--- config.mk ---
export PLATFORM = ihp-sg13g2
export DESIGN_NAME = seg7_scan_ctrl_flat
export DESIGN_NICKNAME = d
export VERILOG_FILES = /design/src/rtl/seg7_scan_ctrl_if.sv /design/src/rtl/seg7_scan_ctrl.sv /design/src/flat_wrapper.sv
export SDC_FILE = /design/constraint.sdc
export NUM_CORES = 1
export LEC_CHECK = 0
export BUFFER_PORTS_ARGS = -buffer_cell sg13g2_buf_2
export CAP_MARGIN = 20
export CORE_MARGIN = 35
export CORE_UTILIZATION = 25
export CTS_CLUSTER_DIAMETER = 50
export DETAILED_ROUTE_END_ITERATION = 6
export SKIP_LAST_GASP = 1
export SYNTH_ARGS = -nofsm -noshare
export SYNTH_HDL_FRONTEND = slang
export SYNTH_SLANG_ARGS = --single-unit
--- constraint.sdc ---
create_clock -name clk -period 3.6 [get_ports clk]
set_input_delay 0.72 -clock clk [delete_from_list [all_inputs] [get_ports clk]]
set_output_delay 0.72 -clock clk [all_outputs]
set_load 0.01 [all_outputs]
--- src/rtl/seg7_scan_ctrl_if.sv ---
`default_nettype none
// +------------------------------------------------------------------+
// | seg7_scan_ctrl_if                                                |
// | Value-load / decoder / display-pin bundle for seg7_scan_ctrl.    |
// | Rev 1.0  initial release                                         |
// +------------------------------------------------------------------+
interface seg7_scan_ctrl_if;
   logic       en;
   logic       load;
   logic [3:0] value_in;
   logic [3:0] dec_val;
   logic [6:0] seg_units;
   logic [6:0] seg_tens;
   logic [6:0] seg;
   logic [1:0] an;
   logic       frame_ack;

   // Producer side: value source plus the external decoder's patterns.
   modport master (
      output en, load, value_in, seg_units, seg_tens,
      input  dec_val, seg, an, frame_ack
   );

   modport slave (
      input  en, load, value_in, seg_units, seg_tens,
      output dec_val, seg, an, frame_ack
   );
endinterface
`default_nettype wire

--- src/rtl/seg7_scan_ctrl.sv ---
`default_nettype none
// +------------------------------------------------------------------+
// | seg7_scan_ctrl                                                   |
// | Two-digit 7-seg scanner with gap time and frame-aligned commits. |
// | Rev 1.0  initial release                                         |
// +------------------------------------------------------------------+
module seg7_scan_ctrl #(
   parameter int SLOT_CYCLES    = 50000,
   parameter int GAP_CYCLES     = 500,
   parameter bit SEG_ACTIVE_LOW = 1'b1,
   parameter bit BLANK_LZ       = 1'b1
) (
   input  wire logic        clk,
   input  wire logic        rst_n,
   seg7_scan_ctrl_if.slave  bus
);

   typedef enum logic [1:0] {
      SHOW_U = 2'd0,
      GAP_U  = 2'd1,
      SHOW_T = 2'd2,
      GAP_T  = 2'd3
   } state_t;

   localparam int c_CNT_MAX = (SLOT_CYCLES > GAP_CYCLES) ? SLOT_CYCLES : GAP_CYCLES;
   localparam int c_CNT_W   = $clog2(c_CNT_MAX);
   localparam logic [c_CNT_W-1:0] c_SLOT_LAST = c_CNT_W'(SLOT_CYCLES - 1);
   localparam logic [c_CNT_W-1:0] c_GAP_LAST  = c_CNT_W'(GAP_CYCLES - 1);
   localparam logic [6:0]         c_BLANK     = SEG_ACTIVE_LOW ? 7'h7F : 7'h00;

   state_t             r_state;
   state_t             w_nextState;
   logic [c_CNT_W-1:0] r_cnt;
   logic [c_CNT_W-1:0] w_nextCnt;
   logic               w_lastCycle;
   logic               w_frameEnd;
   logic               w_commit;
   logic [3:0]         r_shadow;
   logic               r_pending;
   logic [3:0]         r_decVal;
   logic               r_frameAck;
   logic               w_tensBlank;
   logic [6:0]         w_seg;
   logic [1:0]         w_an;

   always_ff @(posedge clk or negedge rst_n) begin
      if (!rst_n) begin
         r_state <= SHOW_U;
         r_cnt   <= '0;
      end else begin
         r_state <= w_nextState;
         r_cnt   <= w_nextCnt;
      end
   end

   always_comb begin
      w_nextState = r_state;
      w_nextCnt   = r_cnt + 1'b1;
      w_lastCycle = (r_state == SHOW_U || r_state == SHOW_T) ? (r_cnt == c_SLOT_LAST)
                                                             : (r_cnt == c_GAP_LAST);
      if (!bus.en) begin
         // Disabled display parks at the start of a frame so re-enable is deterministic.
         w_nextState = SHOW_U;
         w_nextCnt   = '0;
      end else if (w_lastCycle) begin
         w_nextCnt = '0;
         case (r_state)
            SHOW_U:  w_nextState = GAP_U;
            GAP_U:   w_nextState = SHOW_T;
            SHOW_T:  w_nextState = GAP_T;
            GAP_T:   w_nextState = SHOW_U;
            default: w_nextState = SHOW_U;
         endcase
      end
   end

   assign w_frameEnd = bus.en && (r_state == GAP_T) && w_lastCycle;
   assign w_commit   = r_pending && (!bus.en || w_frameEnd);

   // A load on the commit edge lands in shadow while the old shadow commits,
   // so pending stays set and the new value waits for the next boundary.
   always_ff @(posedge clk or negedge rst_n) begin
      if (!rst_n) begin
         r_shadow   <= '0;
         r_pending  <= 1'b0;
         r_decVal   <= '0;
         r_frameAck <= 1'b0;
      end else begin
         r_frameAck <= w_commit;
         if (w_commit) begin
            r_decVal <= r_shadow;
         end
         if (bus.load) begin
            r_shadow  <= bus.value_in;
            r_pending <= 1'b1;
         end else if (w_commit) begin
            r_pending <= 1'b0;
         end
      end
   end

   assign w_tensBlank = BLANK_LZ && (r_decVal < 4'd10);

   always_comb begin
      w_an  = 2'b11;
      w_seg = c_BLANK;
      if (bus.en) begin
         case (r_state)
            SHOW_U: begin
               w_an  = 2'b10;
               w_seg = bus.seg_units;
            end
            SHOW_T: begin
               if (!w_tensBlank) begin
                  w_an  = 2'b01;
                  w_seg = bus.seg_tens;
               end
            end
            default: begin
               w_an  = 2'b11;
               w_seg = c_BLANK;
            end
         endcase
      end
   end

   assign bus.an        = w_an;
   assign bus.seg       = w_seg;
   assign bus.dec_val   = r_decVal;
   assign bus.frame_ack = r_frameAck;

endmodule
`default_nettype wire

--- src/flat_wrapper.sv ---
// flat-port wrapper written by rule: the top's interface ports become plain ports
module seg7_scan_ctrl_flat 
#(
   parameter int SLOT_CYCLES    = 50000,
   parameter int GAP_CYCLES     = 500,
   parameter bit SEG_ACTIVE_LOW = 1'b1,
   parameter bit BLANK_LZ       = 1'b1
)
  (clk, rst_n, bus_en, bus_load, bus_value_in, bus_seg_units, bus_seg_tens, bus_dec_val, bus_seg, bus_an, bus_frame_ack);
  seg7_scan_ctrl_if bus_i ();
  input  wire logic clk;
  input  wire logic rst_n;
  input wire logic [$bits(bus_i.en)-1:0] bus_en;
  input wire logic [$bits(bus_i.load)-1:0] bus_load;
  input wire logic [$bits(bus_i.value_in)-1:0] bus_value_in;
  input wire logic [$bits(bus_i.seg_units)-1:0] bus_seg_units;
  input wire logic [$bits(bus_i.seg_tens)-1:0] bus_seg_tens;
  output wire logic [$bits(bus_i.dec_val)-1:0] bus_dec_val;
  output wire logic [$bits(bus_i.seg)-1:0] bus_seg;
  output wire logic [$bits(bus_i.an)-1:0] bus_an;
  output wire logic [$bits(bus_i.frame_ack)-1:0] bus_frame_ack;
  assign bus_i.en = bus_en;
  assign bus_i.load = bus_load;
  assign bus_i.value_in = bus_value_in;
  assign bus_i.seg_units = bus_seg_units;
  assign bus_i.seg_tens = bus_seg_tens;
  assign bus_dec_val = bus_i.dec_val;
  assign bus_seg = bus_i.seg;
  assign bus_an = bus_i.an;
  assign bus_frame_ack = bus_i.frame_ack;
  seg7_scan_ctrl #(.SLOT_CYCLES(SLOT_CYCLES), .GAP_CYCLES(GAP_CYCLES), .SEG_ACTIVE_LOW(SEG_ACTIVE_LOW), .BLANK_LZ(BLANK_LZ)) u_core (.clk(clk), .rst_n(rst_n), .bus(bus_i));
endmodule
==> results of run 1 <==
==> cells by family (layout without fill, tap and decap cells) <==
kind of cell / count (synthesis) / after routing / synth area share
compound gates: 15 / 15 / 0.05892
buf+inv: 27 / 68 / 0.06189
flops: 28 / 28 / 0.5378
xor+xnor: 14 / 14 / 0.07967
simple gates: 56 / 56 / 0.1977
mux: 9 / 9 / 0.06402
==> worst min-delay path by stage <==
| stage | startpoint | endpoint | slack, ns | cells after the start |
|---|---|---|---|---|
| floorplan | u_core.r_cnt[0]$_DFF_PN0_ | u_core.r_cnt[0]$_DFF_PN0_ | 0.26 | 1 |
| global placement | u_core.r_cnt[0]$_DFF_PN0_ | u_core.r_cnt[0]$_DFF_PN0_ | 0.28 | 1 |
| detailed placement | u_core.r_cnt[0]$_DFF_PN0_ | u_core.r_cnt[0]$_DFF_PN0_ | 0.28 | 1 |
| CTS | u_core.r_cnt[0]$_DFF_PN0_ | u_core.r_cnt[0]$_DFF_PN0_ | 0.29 | 1 |
| global route | u_core.r_cnt[0]$_DFF_PN0_ | u_core.r_cnt[0]$_DFF_PN0_ | 0.32 | 1 |
| finish | u_core.r_cnt[0]$_DFF_PN0_ | u_core.r_cnt[0]$_DFF_PN0_ | 0.29 | 1 |
==> worst max-delay path: cells and delay by family <==
family	cells	cell delay, ns
simple gates	1	0.39
buf+inv	3	0.29
compound gates	1	0.14
==> stage by stage <==
stage                     hold slack (ns)  setup slack (ns)  cells
final                              0.2939             1.334    190
after global routing               0.3153             1.207    190
after CTS                          0.2947             1.337    190
after detailed placement           0.2795             1.339    185
after global placement             0.2828             1.391    185
after floorplan                    0.2599             1.524    149
==> per-layer routing <==
layer | wire length (µm) | track usage | share of wire | vias to the layer above
Metal5 | 0 | 0 | 0 | -
Metal4 | 0 | 0 | 0 | 0
Metal3 | 2511 | 0.04150 | 0.51 | 0
Metal2 | 2453 | 0.05079 | 0.49 | 476
Metal1 | - | - | - | 596
==> power by group through the flow <==
stage | Sequential, W | Clock [W] | Combinational, W
final | 0.000443 | 0.000116 | 0.0000475
after global routing | 0.000444 | 0.000129 | 0.0000524
after CTS | 0.000443 | 0.000121 | 0.0000489
after detailed placement | 0.000449 | 0 | 0.0000487
after global placement | 0.000448 | 0 | 0.0000481
after floorplan | 0.000449 | 0 | 0.0000193
==> cell usage after synthesis (2+ instances only) <==
cell	count
nand2_1	10
nor2_1	18
inv_1	23
xor2_1	5
xnor2_1	9
and2_1	3
nor4_2	2
a21oi_1	2
mux2_1	9
nor4_1	4
a22oi_1	8
nand3_1	4
nand2b_1	3
nand4_1	5
nor3_1	4
o21ai_1	5
buf_2	2
dfrbpq_1	28
buf_1	2
==> area by class of cell <==
class                           instances  area share
Inverter                               23     0.04251
Clock buffer                            5     0.02465
Sequential cell                        28      0.4658
Multi-Input combinational cell         94      0.3469
Timing Repair Buffer                   40      0.1201
==> registers in the layout (all words and copies together) (netlist names) <==
| register | cells |
|---|---|
| u_core.r_state | 2 |
| u_core.r_cnt | 16 |
| u_core.r_pending | 1 |
| u_core.bus.dec_val | 4 |
| u_core.r_shadow | 4 |
| u_core.bus.frame_ack | 1 |
==> run_results.csv, run 1 <==
group,metric,value,unit
layout,fill_cells,645,
clocking,clock-sinks,28,
pwr,power_switching,0.00009399,W
setup_path,required,2.88,ns
synthesis,synth_top_area_cell,"dfrbpq_1",
setup_path,criticalPathCategory,"input port to output port",
layout,multi_input_area,1022,µm²
timing,clock_skew,0.006928,ns
clocking,clk_pin_slew_worst_paths,0.05,ns
synthesis,yosysTopAreaCellShare,0.5378,
setup_path,worst_path_max_delay_cell,"nor3_1",
clocking,cts_tree,"done",
synthesis,synthTopCellsByArea,"dfrbpq_1, mux2_1, nor2_1",
setup_path,crit_chain,"buf_2 -> inv_1 -> nor3_1 -> a22oi_1 -> buf_2",
clocking,cts_buffers,5,
pwr,clkPwrFrac,0.191,
timing,drv_fanout,0,
drt,drtPass1Iterations,3,
outcome,status,"completed",
clocking,cts_max_level,2,
floorplan,ios,36,
pwr,switching_share,0.1552,
place,placed_area,2872,µm²
synthesis,synth_seq_area_share,0.5378,
timing,fmax,441.3,MHz
drt,routedWlPerCell,26.13,µm
floorplan,core,9526,µm²
drt,vias,1072,
timing,fin_crit_sh,0.6294,
timing,finalHoldViolations,0,
setup_path,critical_path_arrival,1.55,ns
setup_path,endpoint_kind,"output port",
layout,drive_gt1_frac,0.2263,
synthesis,synth_ff_type,"dfrbpq_1",
layout,area_delta_synth_final,15.43,%
layout,stdcell_area,2945,µm²
global_route,grt_pass1_vias,1106,
hold_path,hp-class,"register to register",
layout,n_antenna_cell,0,
drt,drc,0,
global_route,grt_pass1_wl,7.200,mm
pwr,p_leak,420.5,nW
clocking,cts_buffer_depth,2,
setup_path,cp_common_cell,"buf_2",
clocking,ctsResizeCount,0,
setup_path,rrSetupSlack,2.09,ns
place,place.port_buffers,35,
timing,finalSetupViolCount,0,
pwr,p_total,0.0006057,W
global_route,grt_overflow,0,
layout,final_util,0.3091,
clocking,hold_buffers,0,
setup_path,path_max_fanout,8,
pwr,comb_power_share,0.078,
layout,layout_commonest_cell,"buf_2",
global_route,grt_max_degree,9,
synthesis,syn-cell-area,2551,µm²
synthesis,syn_inst,149,
pwr,p_int,0.0005113,W
setup_path,slowest_delay,0.39,ns
layout,num-nets-final,214,
pwr,power_density,205.7,nW/µm²
timing,tightest_slew,0.4571,ns
synthesis,avgSynthCellArea,17.12,µm²
floorplan,die_area,29250,µm²
timing,relSlewSlack,0.8177,
timing,rsz0062_at_grt,"no",
setup_path,ff2ff_path_depth,5,
setup_path,reg2reg_from,"u_core.r_cnt[11]$_DFF_PN0_",
floorplan,num_rows,25,
global_route,grtUsageTotal,0.02287,
setup_path,crit_path_start,"bus_en",
timing,slew_violations,0,
timing,setup_tns,0,ns
synthesis,ys_types,22,
pwr,p_seq_frac,0.731,
drt,drt_iter0_markers,26,
setup_path,start_kind,"input port",
floorplan,n_tap_cell,0,
drt,avgViaCountPerCell,5.642,
floorplan,die_y,171.0,µm
synthesis,synth-seq-cells,28,
floorplan,die_w,171.0,µm
synthesis,yosys_warnings,1,
layout,layout_common_cells,"buf_2, dfrbpq_1, inv_1",
synthesis,postSynthNetCount,171,
drt,antenna_left,0,
floorplan,initial_core_util,0.2678,
place,globalplace.congestion,0.5643,
pwr,vdd_ir_drop_max,1.287,mV
global_route,antenna_found_initial,0,
clocking,cts_root_buffer,"buf_4",
setup_path,endpoint,"bus_seg[2]",
place,dp_hpwl,4.059,mm
job,drv_cap,0,
clocking,clk_latency,0.20,ns
timing,period_needed,2.266,ns
drt,drt_wl_total,4.964,mm
layout,seq_area,1372,µm²
clocking,cts_setup_buffers,0,
setup_path,reg2reg_to,"u_core.bus.dec_val[0]$_DFFE_PN0P_",
Power figures use the tool's default switching activity.
==> run 2: changes to the inputs <==
--- a/config.mk
+++ b/config.mk
@@ -5,6 +5,7 @@
 export SDC_FILE = /design/constraint.sdc
 export NUM_CORES = 1
 export LEC_CHECK = 0
+export ABC_AREA = 1
 export BUFFER_PORTS_ARGS = -buffer_cell sg13g2_buf_2
 export CAP_MARGIN = 20
 export CORE_MARGIN = 35
==> constraint.sdc (replaced) <==
create_clock -name clk -period 2.15 [get_ports clk]
set_input_delay 0.43 -clock clk [delete_from_list [all_inputs] [get_ports clk]]
set_output_delay 0.43 -clock clk [all_outputs]
set_load 0.01 [all_outputs]
==> run 2 against run 1 <==
Against the previous run: total power up 72%; final area down 1.4%; sequential power up 71%; sequential share of layout area up 0.67 points; largest power group unchanged; highest routed layer is now Metal4.
==> run_results.csv, run 2 <==
group,metric,value,unit
layout,regMostFlops,"u_core.r_cnt",
layout,layout_common_cells,"inv_1, buf_2, dfrbpq_1",
clocking,clk_pin_slew_worst_paths,0.05,ns
pwr,p_total,0.001043,W
clocking,clock-sinks,28,
drt,routedWlPerCell,23.74,µm
layout,largest_reg_flops,16,
clocking,cts_root_buffer,"buf_4",
timing,drv_fanout,0,
synthesis,avgSynthCellArea,15.29,µm²
setup_path,required,1.72,ns
timing,layout_setup_ws,0.4898,ns
drt,drtPass1Iterations,4,
setup_path,crit_path_start,"bus_en",
synthesis,syn-cell-area,2477,µm²
timing,whs,0.2892,ns
layout,layout_commonest_cell,"inv_1",
pwr,power_density,359.3,nW/µm²
drt,drt_wl_total,4.915,mm
pwr,p_leak,414.3,nW
clocking,cts_setup_buffers,0,
synthesis,postSynthNetCount,184,
global_route,antenna_found_initial,0,
floorplan,die_area,28740,µm²
drt,wl_metal3,2.356,mm
synthesis,yosysMostFrequentCell,"inv_1",
drt,avgViaCountPerCell,5.440,
outcome,status,"completed",
clocking,ctsResizeCount,0,
clocking,hold_buffers,0,
layout,fill_cells,634,
place,place.port_buffers,35,
layout,drive_gt1_frac,0.2319,
floorplan,initial_core_util,0.2638,
synthesis,ys_top_cells_by_count,"inv_1, dfrbpq_1, nand2_1, nor2_1, nor3_1",
timing,period_needed,1.660,ns
layout,stdcell_area,2903,µm²
drt,drt_iter0_markers,36,
job,drv_cap,0,
global_route,grt_pass1_wl,7.466,mm
synthesis,synthTopCellsByArea,"dfrbpq_1, inv_1, nand2_1",
timing,clock_skew,0.003345,ns
hold_path,hp-start,"u_core.r_cnt[0]$_DFF_PN0_",
floorplan,num_rows,25,
pwr,vdd_ir_drop_max,2.285,mV
global_route,grt_overflow,0,
timing,fin_crit_sh,0.7722,
setup_path,rrSetupSlack,0.64,ns
place,placed_area,2830,µm²
timing,slew_violations,0,
global_route,grt_max_degree,9,
synthesis,yosysTopAreaCellShare,0.5539,
floorplan,die_w,169.5,µm
setup_path,criticalPathCategory,"input port to output port",
floorplan,n_tap_cell,0,
global_route,grt_pass1_vias,1181,
layout,num-nets-final,231,
drt,wl_metal4,15,µm
timing,rsz0062_at_grt,"no",
synthesis,synth-seq-cells,28,
synthesis,ys_types,20,
place,globalplace.congestion,0.5384,
place,place_ws,0.4618,ns
drt,wl_metal2,2.544,mm
layout,n_antenna_cell,0,
synthesis,yosys_warnings,1,
clocking,cts_buffers,5,
clocking,cts_buffer_depth,2,
timing,relSlewSlack,0.8638,
timing,finalHoldViolations,0,
setup_path,endpoint_kind,"output port",
floorplan,ios,36,
drt,drc,0,
timing,setup_tns,0,ns
setup_path,critical_path_arrival,1.23,ns
clocking,cts_tree,"done",
floorplan,die_y,169.5,µm
global_route,grtUsageTotal,0.02324,
drt,vias,1126,
synthesis,synth_seq_area_share,0.5539,
synthesis,synth_top_area_cell,"dfrbpq_1",
timing,fmax,602.3,MHz
setup_path,reg2reg_from,"u_core.r_cnt[0]$_DFF_PN0_",
drt,antenna_left,0,
timing,tightest_slew,0.3415,ns
clocking,clk_latency,0.19,ns
synthesis,synth_ff_type,"dfrbpq_1",
setup_path,path_max_fanout,8,
synthesis,syn_inst,162,
place,dp_hpwl,4.109,mm
clocking,cts_max_level,2,
layout,area_delta_synth_final,17.22,%
setup_path,start_kind,"input port",
floorplan,core,9390,µm²
timing,finalSetupViolCount,0,
hold_path,hp-class,"register to register",
==> run 2: metal layers <==
metal | part of all wire | vias up | global-route usage
Metal1 | - | 633 | -
Metal2 | 0.52 | 491 | 0.05327
Metal5 | 0 | - | 0
Metal4 | 0.0031 | 0 | 0
Metal3 | 0.48 | 2 | 0.04086
==> run 2: cell families after synthesis <==
kind of cell	synth area share
xor+xnor	0.005861
compound gates	0.05924
buf+inv	0.08646
flops	0.5539
mux	0.02931
simple gates	0.2652
==> run 2: cell type report <==
| type | count | area, µm² | share of cell area |
|---|---|---|---|
| flip-flops and latches | 28 | 1372 | 0.4725 |
| multi-input cells | 95 | 890.9 | 0.3069 |
| repair buffers | 41 | 361.1 | 0.1244 |
| inverters | 38 | 206.8 | 0.07125 |
| clock buffers | 5 | 72.58 | 0.02500 |
==> run 2: worst paths after layout <==
kind,endpoint,cells after the start
setup / recovery,bus_seg[6],7
hold / removal,u_core.r_cnt[0]$_DFF_PN0_,1
setup reg to reg,u_core.r_cnt[15]$_DFF_PN0_,9
hold reg to reg,u_core.r_cnt[0]$_DFF_PN0_,1
max in group asynchronous,u_core.r_cnt[14]$_DFF_PN0_,2
min in group asynchronous,u_core.r_shadow[3]$_DFFE_PN0P_,1
==> run 2: report_power, final <==
group | switching (W) | internal (W)
registers | 0.0000150 | 0.000741
logic | 0.0000550 | 0.0000464
clock network | 0.0000994 | 0.0000860
total | 0.000169 | 0.000873
==> run 2: critical path, cell delays in order <==
cell,delay [ns]
buf_2,0.06
inv_1,0.04
nor2_1,0.10
inv_1,0.06
nor2_1,0.28
a22oi_1,0.15
buf_2,0.12
==> run 2: metrics by stage <==
step                      std cells    util
after floorplan                 162       -
after global placement          202  0.3014
after detailed placement        202  0.3014
after CTS                       207  0.3092
after global routing            207  0.3092
final                           207  0.3092
==> run 3: changes to the inputs <==
==> constraint.sdc (replaced) <==
create_clock -name clk -period 1.7 [get_ports clk]
set_input_delay 0.34 -clock clk [delete_from_list [all_inputs] [get_ports clk]]
set_output_delay 0.34 -clock clk [all_outputs]
set_load 0.01 [all_outputs]
==> run 3 against run 2 <==
Against the previous run: global-route usage barely moved; final area stayed put; highest routed layer unchanged; clock power up 27%; largest cell class unchanged.
==> run_results.csv, run 3 (synthesis gave the netlist of run 2 again) <==
group,metric,value,unit
hold_path,min_to,"u_core.r_cnt[0]$_DFF_PN0_",
pwr,p_leak,415.9,nW
global_route,grt_max_degree,9,
drt,drc,0,
global_route,grt_pass1_wl,7.502,mm
clocking,hold_buffers,0,
timing,tightest_slew,0.3173,ns
timing,period_needed,1.515,ns
hold_path,hp-start,"u_core.r_cnt[0]$_DFF_PN0_",
layout,final_util,0.3092,
hold_path,min_delay_path_depth,1,
global_route,grt_overflow,0,
setup_path,path_max_fanout,4,
floorplan,ios,36,
timing,relSlewSlack,0.8734,
floorplan,initial_core_util,0.2638,
layout,layout_common_cells,"inv_1, buf_2, dfrbpq_1",
place,globalplace.congestion,0.5400,
timing,finalSetupViolCount,0,
setup_path,endpoint_kind,"register",
pwr,vdd_ir_drop_max,6.608,mV
layout,drive_gt1_frac,0.2319,
drt,drt_wl_total,4.828,mm
job,drv_cap,0,
floorplan,num_rows,25,
place,dp.cells,202,
timing,clock_skew,0.001191,ns
layout,fin_cells,207,
layout,layout_commonest_cell,"inv_1",
drt,avgViaCountPerCell,5.517,
clocking,cts_root_buffer,"buf_4",
setup_path,criticalPathCategory,"register to register",
setup_path,ff2ff_path_depth,9,
drt,antenna_left,0,
timing,finalHoldViolations,0,
clocking,ctsResizeCount,0,
pwr,power_density,454.2,nW/µm²
timing,drv_fanout,0,
setup_path,slowest_delay,0.23,ns
setup_path,crit_chain,"nand2_2 -> nor2_2 -> nand4_1 -> nor3_2 -> nand3_1 -> nor3_2 -> nand2_2 -> nand2_2 -> nor2b_2",
drt,vias,1142,
clocking,clk_latency,0.19,ns
global_route,grtUsageTotal,0.02318,
drt,drtPass1Iterations,4,
setup_path,reg2reg_to,"u_core.r_cnt[15]$_DFF_PN0_",
clocking,cts_tree,"done",
setup_path,rrSetupSlack,0.18,ns
drt,routedWlPerCell,23.32,µm
layout,n_antenna_cell,0,
global_route,antenna_found_initial,0,
clocking,clk_pin_slew_worst_paths,0.05,ns
setup_path,required,1.78,ns
timing,fin_crit_sh,0.8912,
floorplan,n_tap_cell,0,
clocking,cts_max_level,2,
setup_path,critical_path_arrival,1.59,ns
floorplan,die_y,169.5,µm
setup_path,worst-path-buf-inv,0,
layout,regMostFlops,"u_core.r_cnt",
setup_path,worst_path_max_delay_cell,"dfrbpq_1",
timing,slew_violations,0,
hold_path,hp-class,"register to register",
layout,largest_reg_flops,16,
clocking,cts_buffers,5,
timing,rsz0062_at_grt,"no",
floorplan,die_w,169.5,µm
floorplan,die_area,28740,µm²
drt,drt_iter0_markers,32,
layout,num-nets-final,231,
timing,setup_tns,0,ns
global_route,grt_pass1_vias,1216,
setup_path,reg2reg_from,"u_core.r_cnt[2]$_DFF_PN0_",
outcome,status,"completed",
place,dp_hpwl,4.031,mm
clocking,cts_setup_buffers,0,
layout,area_delta_synth_final,17.22,%
setup_path,start_kind,"register",
clocking,cts_buffer_depth,2,
layout,fill_cells,626,
setup_path,cp_common_cell,"nand2_2",
place,place.port_buffers,35,
clocking,clock-sinks,28,
timing,fmax,660.1,MHz
setup_path,path_delay_family,"simple AND/OR/NAND/NOR gates",
floorplan,core,9390,µm²
run 3: cell counts in the layout (fill, tap and decap cells not counted):
Identical to the previous run, type by type.
run 3: how the worst max path moves through the flow:
stage                                    startpoint                           endpoint  slack, ns  cells past startpoint
after detailed placement                     bus_en                         bus_seg[1]       0.21                      7
after CTS                 u_core.r_cnt[2]$_DFF_PN0_         u_core.r_cnt[15]$_DFF_PN0_       0.19                      9
final                     u_core.r_cnt[2]$_DFF_PN0_         u_core.r_cnt[15]$_DFF_PN0_       0.18                      9
after floorplan                              bus_en                         bus_seg[0]       0.27                      5
after global routing      u_core.r_cnt[0]$_DFF_PN0_  u_core.bus.dec_val[2]$_DFFE_PN0P_       0.05                     11
after global placement                       bus_en                         bus_seg[4]       0.23                      7
run 3: metrics by stage:
stage / total power [W] / hold slack (ns) / worst slack (ns) / cell area (µm²)
2_1_floorplan: 0.001022 / 0.2590 / 0.2744 / 2477
3_3_place_gp: 0.001098 / 0.2720 / 0.2346 / 2830
3_5_place_dp: 0.001100 / 0.2772 / 0.2135 / 2830
4_1_cts: 0.001334 / 0.2910 / 0.1920 / 2903
5_1_grt: 0.001377 / 0.3048 / 0.05494 / 2903
6_report: 0.001319 / 0.2861 / 0.1850 / 2903
run 3: power by group:
group          internal [W]  switching [W]
logic             0.0000587      0.0000683
clock network      0.000109       0.000127
registers          0.000937      0.0000187
run 3: worst register-to-register path, delay by kind of cell (launching register included):
family | cells | stage delay, ns
and+or+nand+nor | 9 | 1.19
DFF | 1 | 0.23
run 3: final cells by class:
type                    instances  area (µm²)  share of cell area
repair buffers                 41       361.1              0.1244
flip-flops and latches         28        1372              0.4725
inverters                      38       206.8             0.07125
clock buffers                   5       72.58             0.02500
multi-input cells              95       890.9              0.3069
run 3: routing by layer:
metal | vias up | track usage | wire length (µm)
Metal5 | - | 0 | 0
Metal4 | 0 | 0 | 41
Metal3 | 10 | 0.04256 | 2349
Metal2 | 502 | 0.05081 | 2437
Metal1 | 630 | - | -
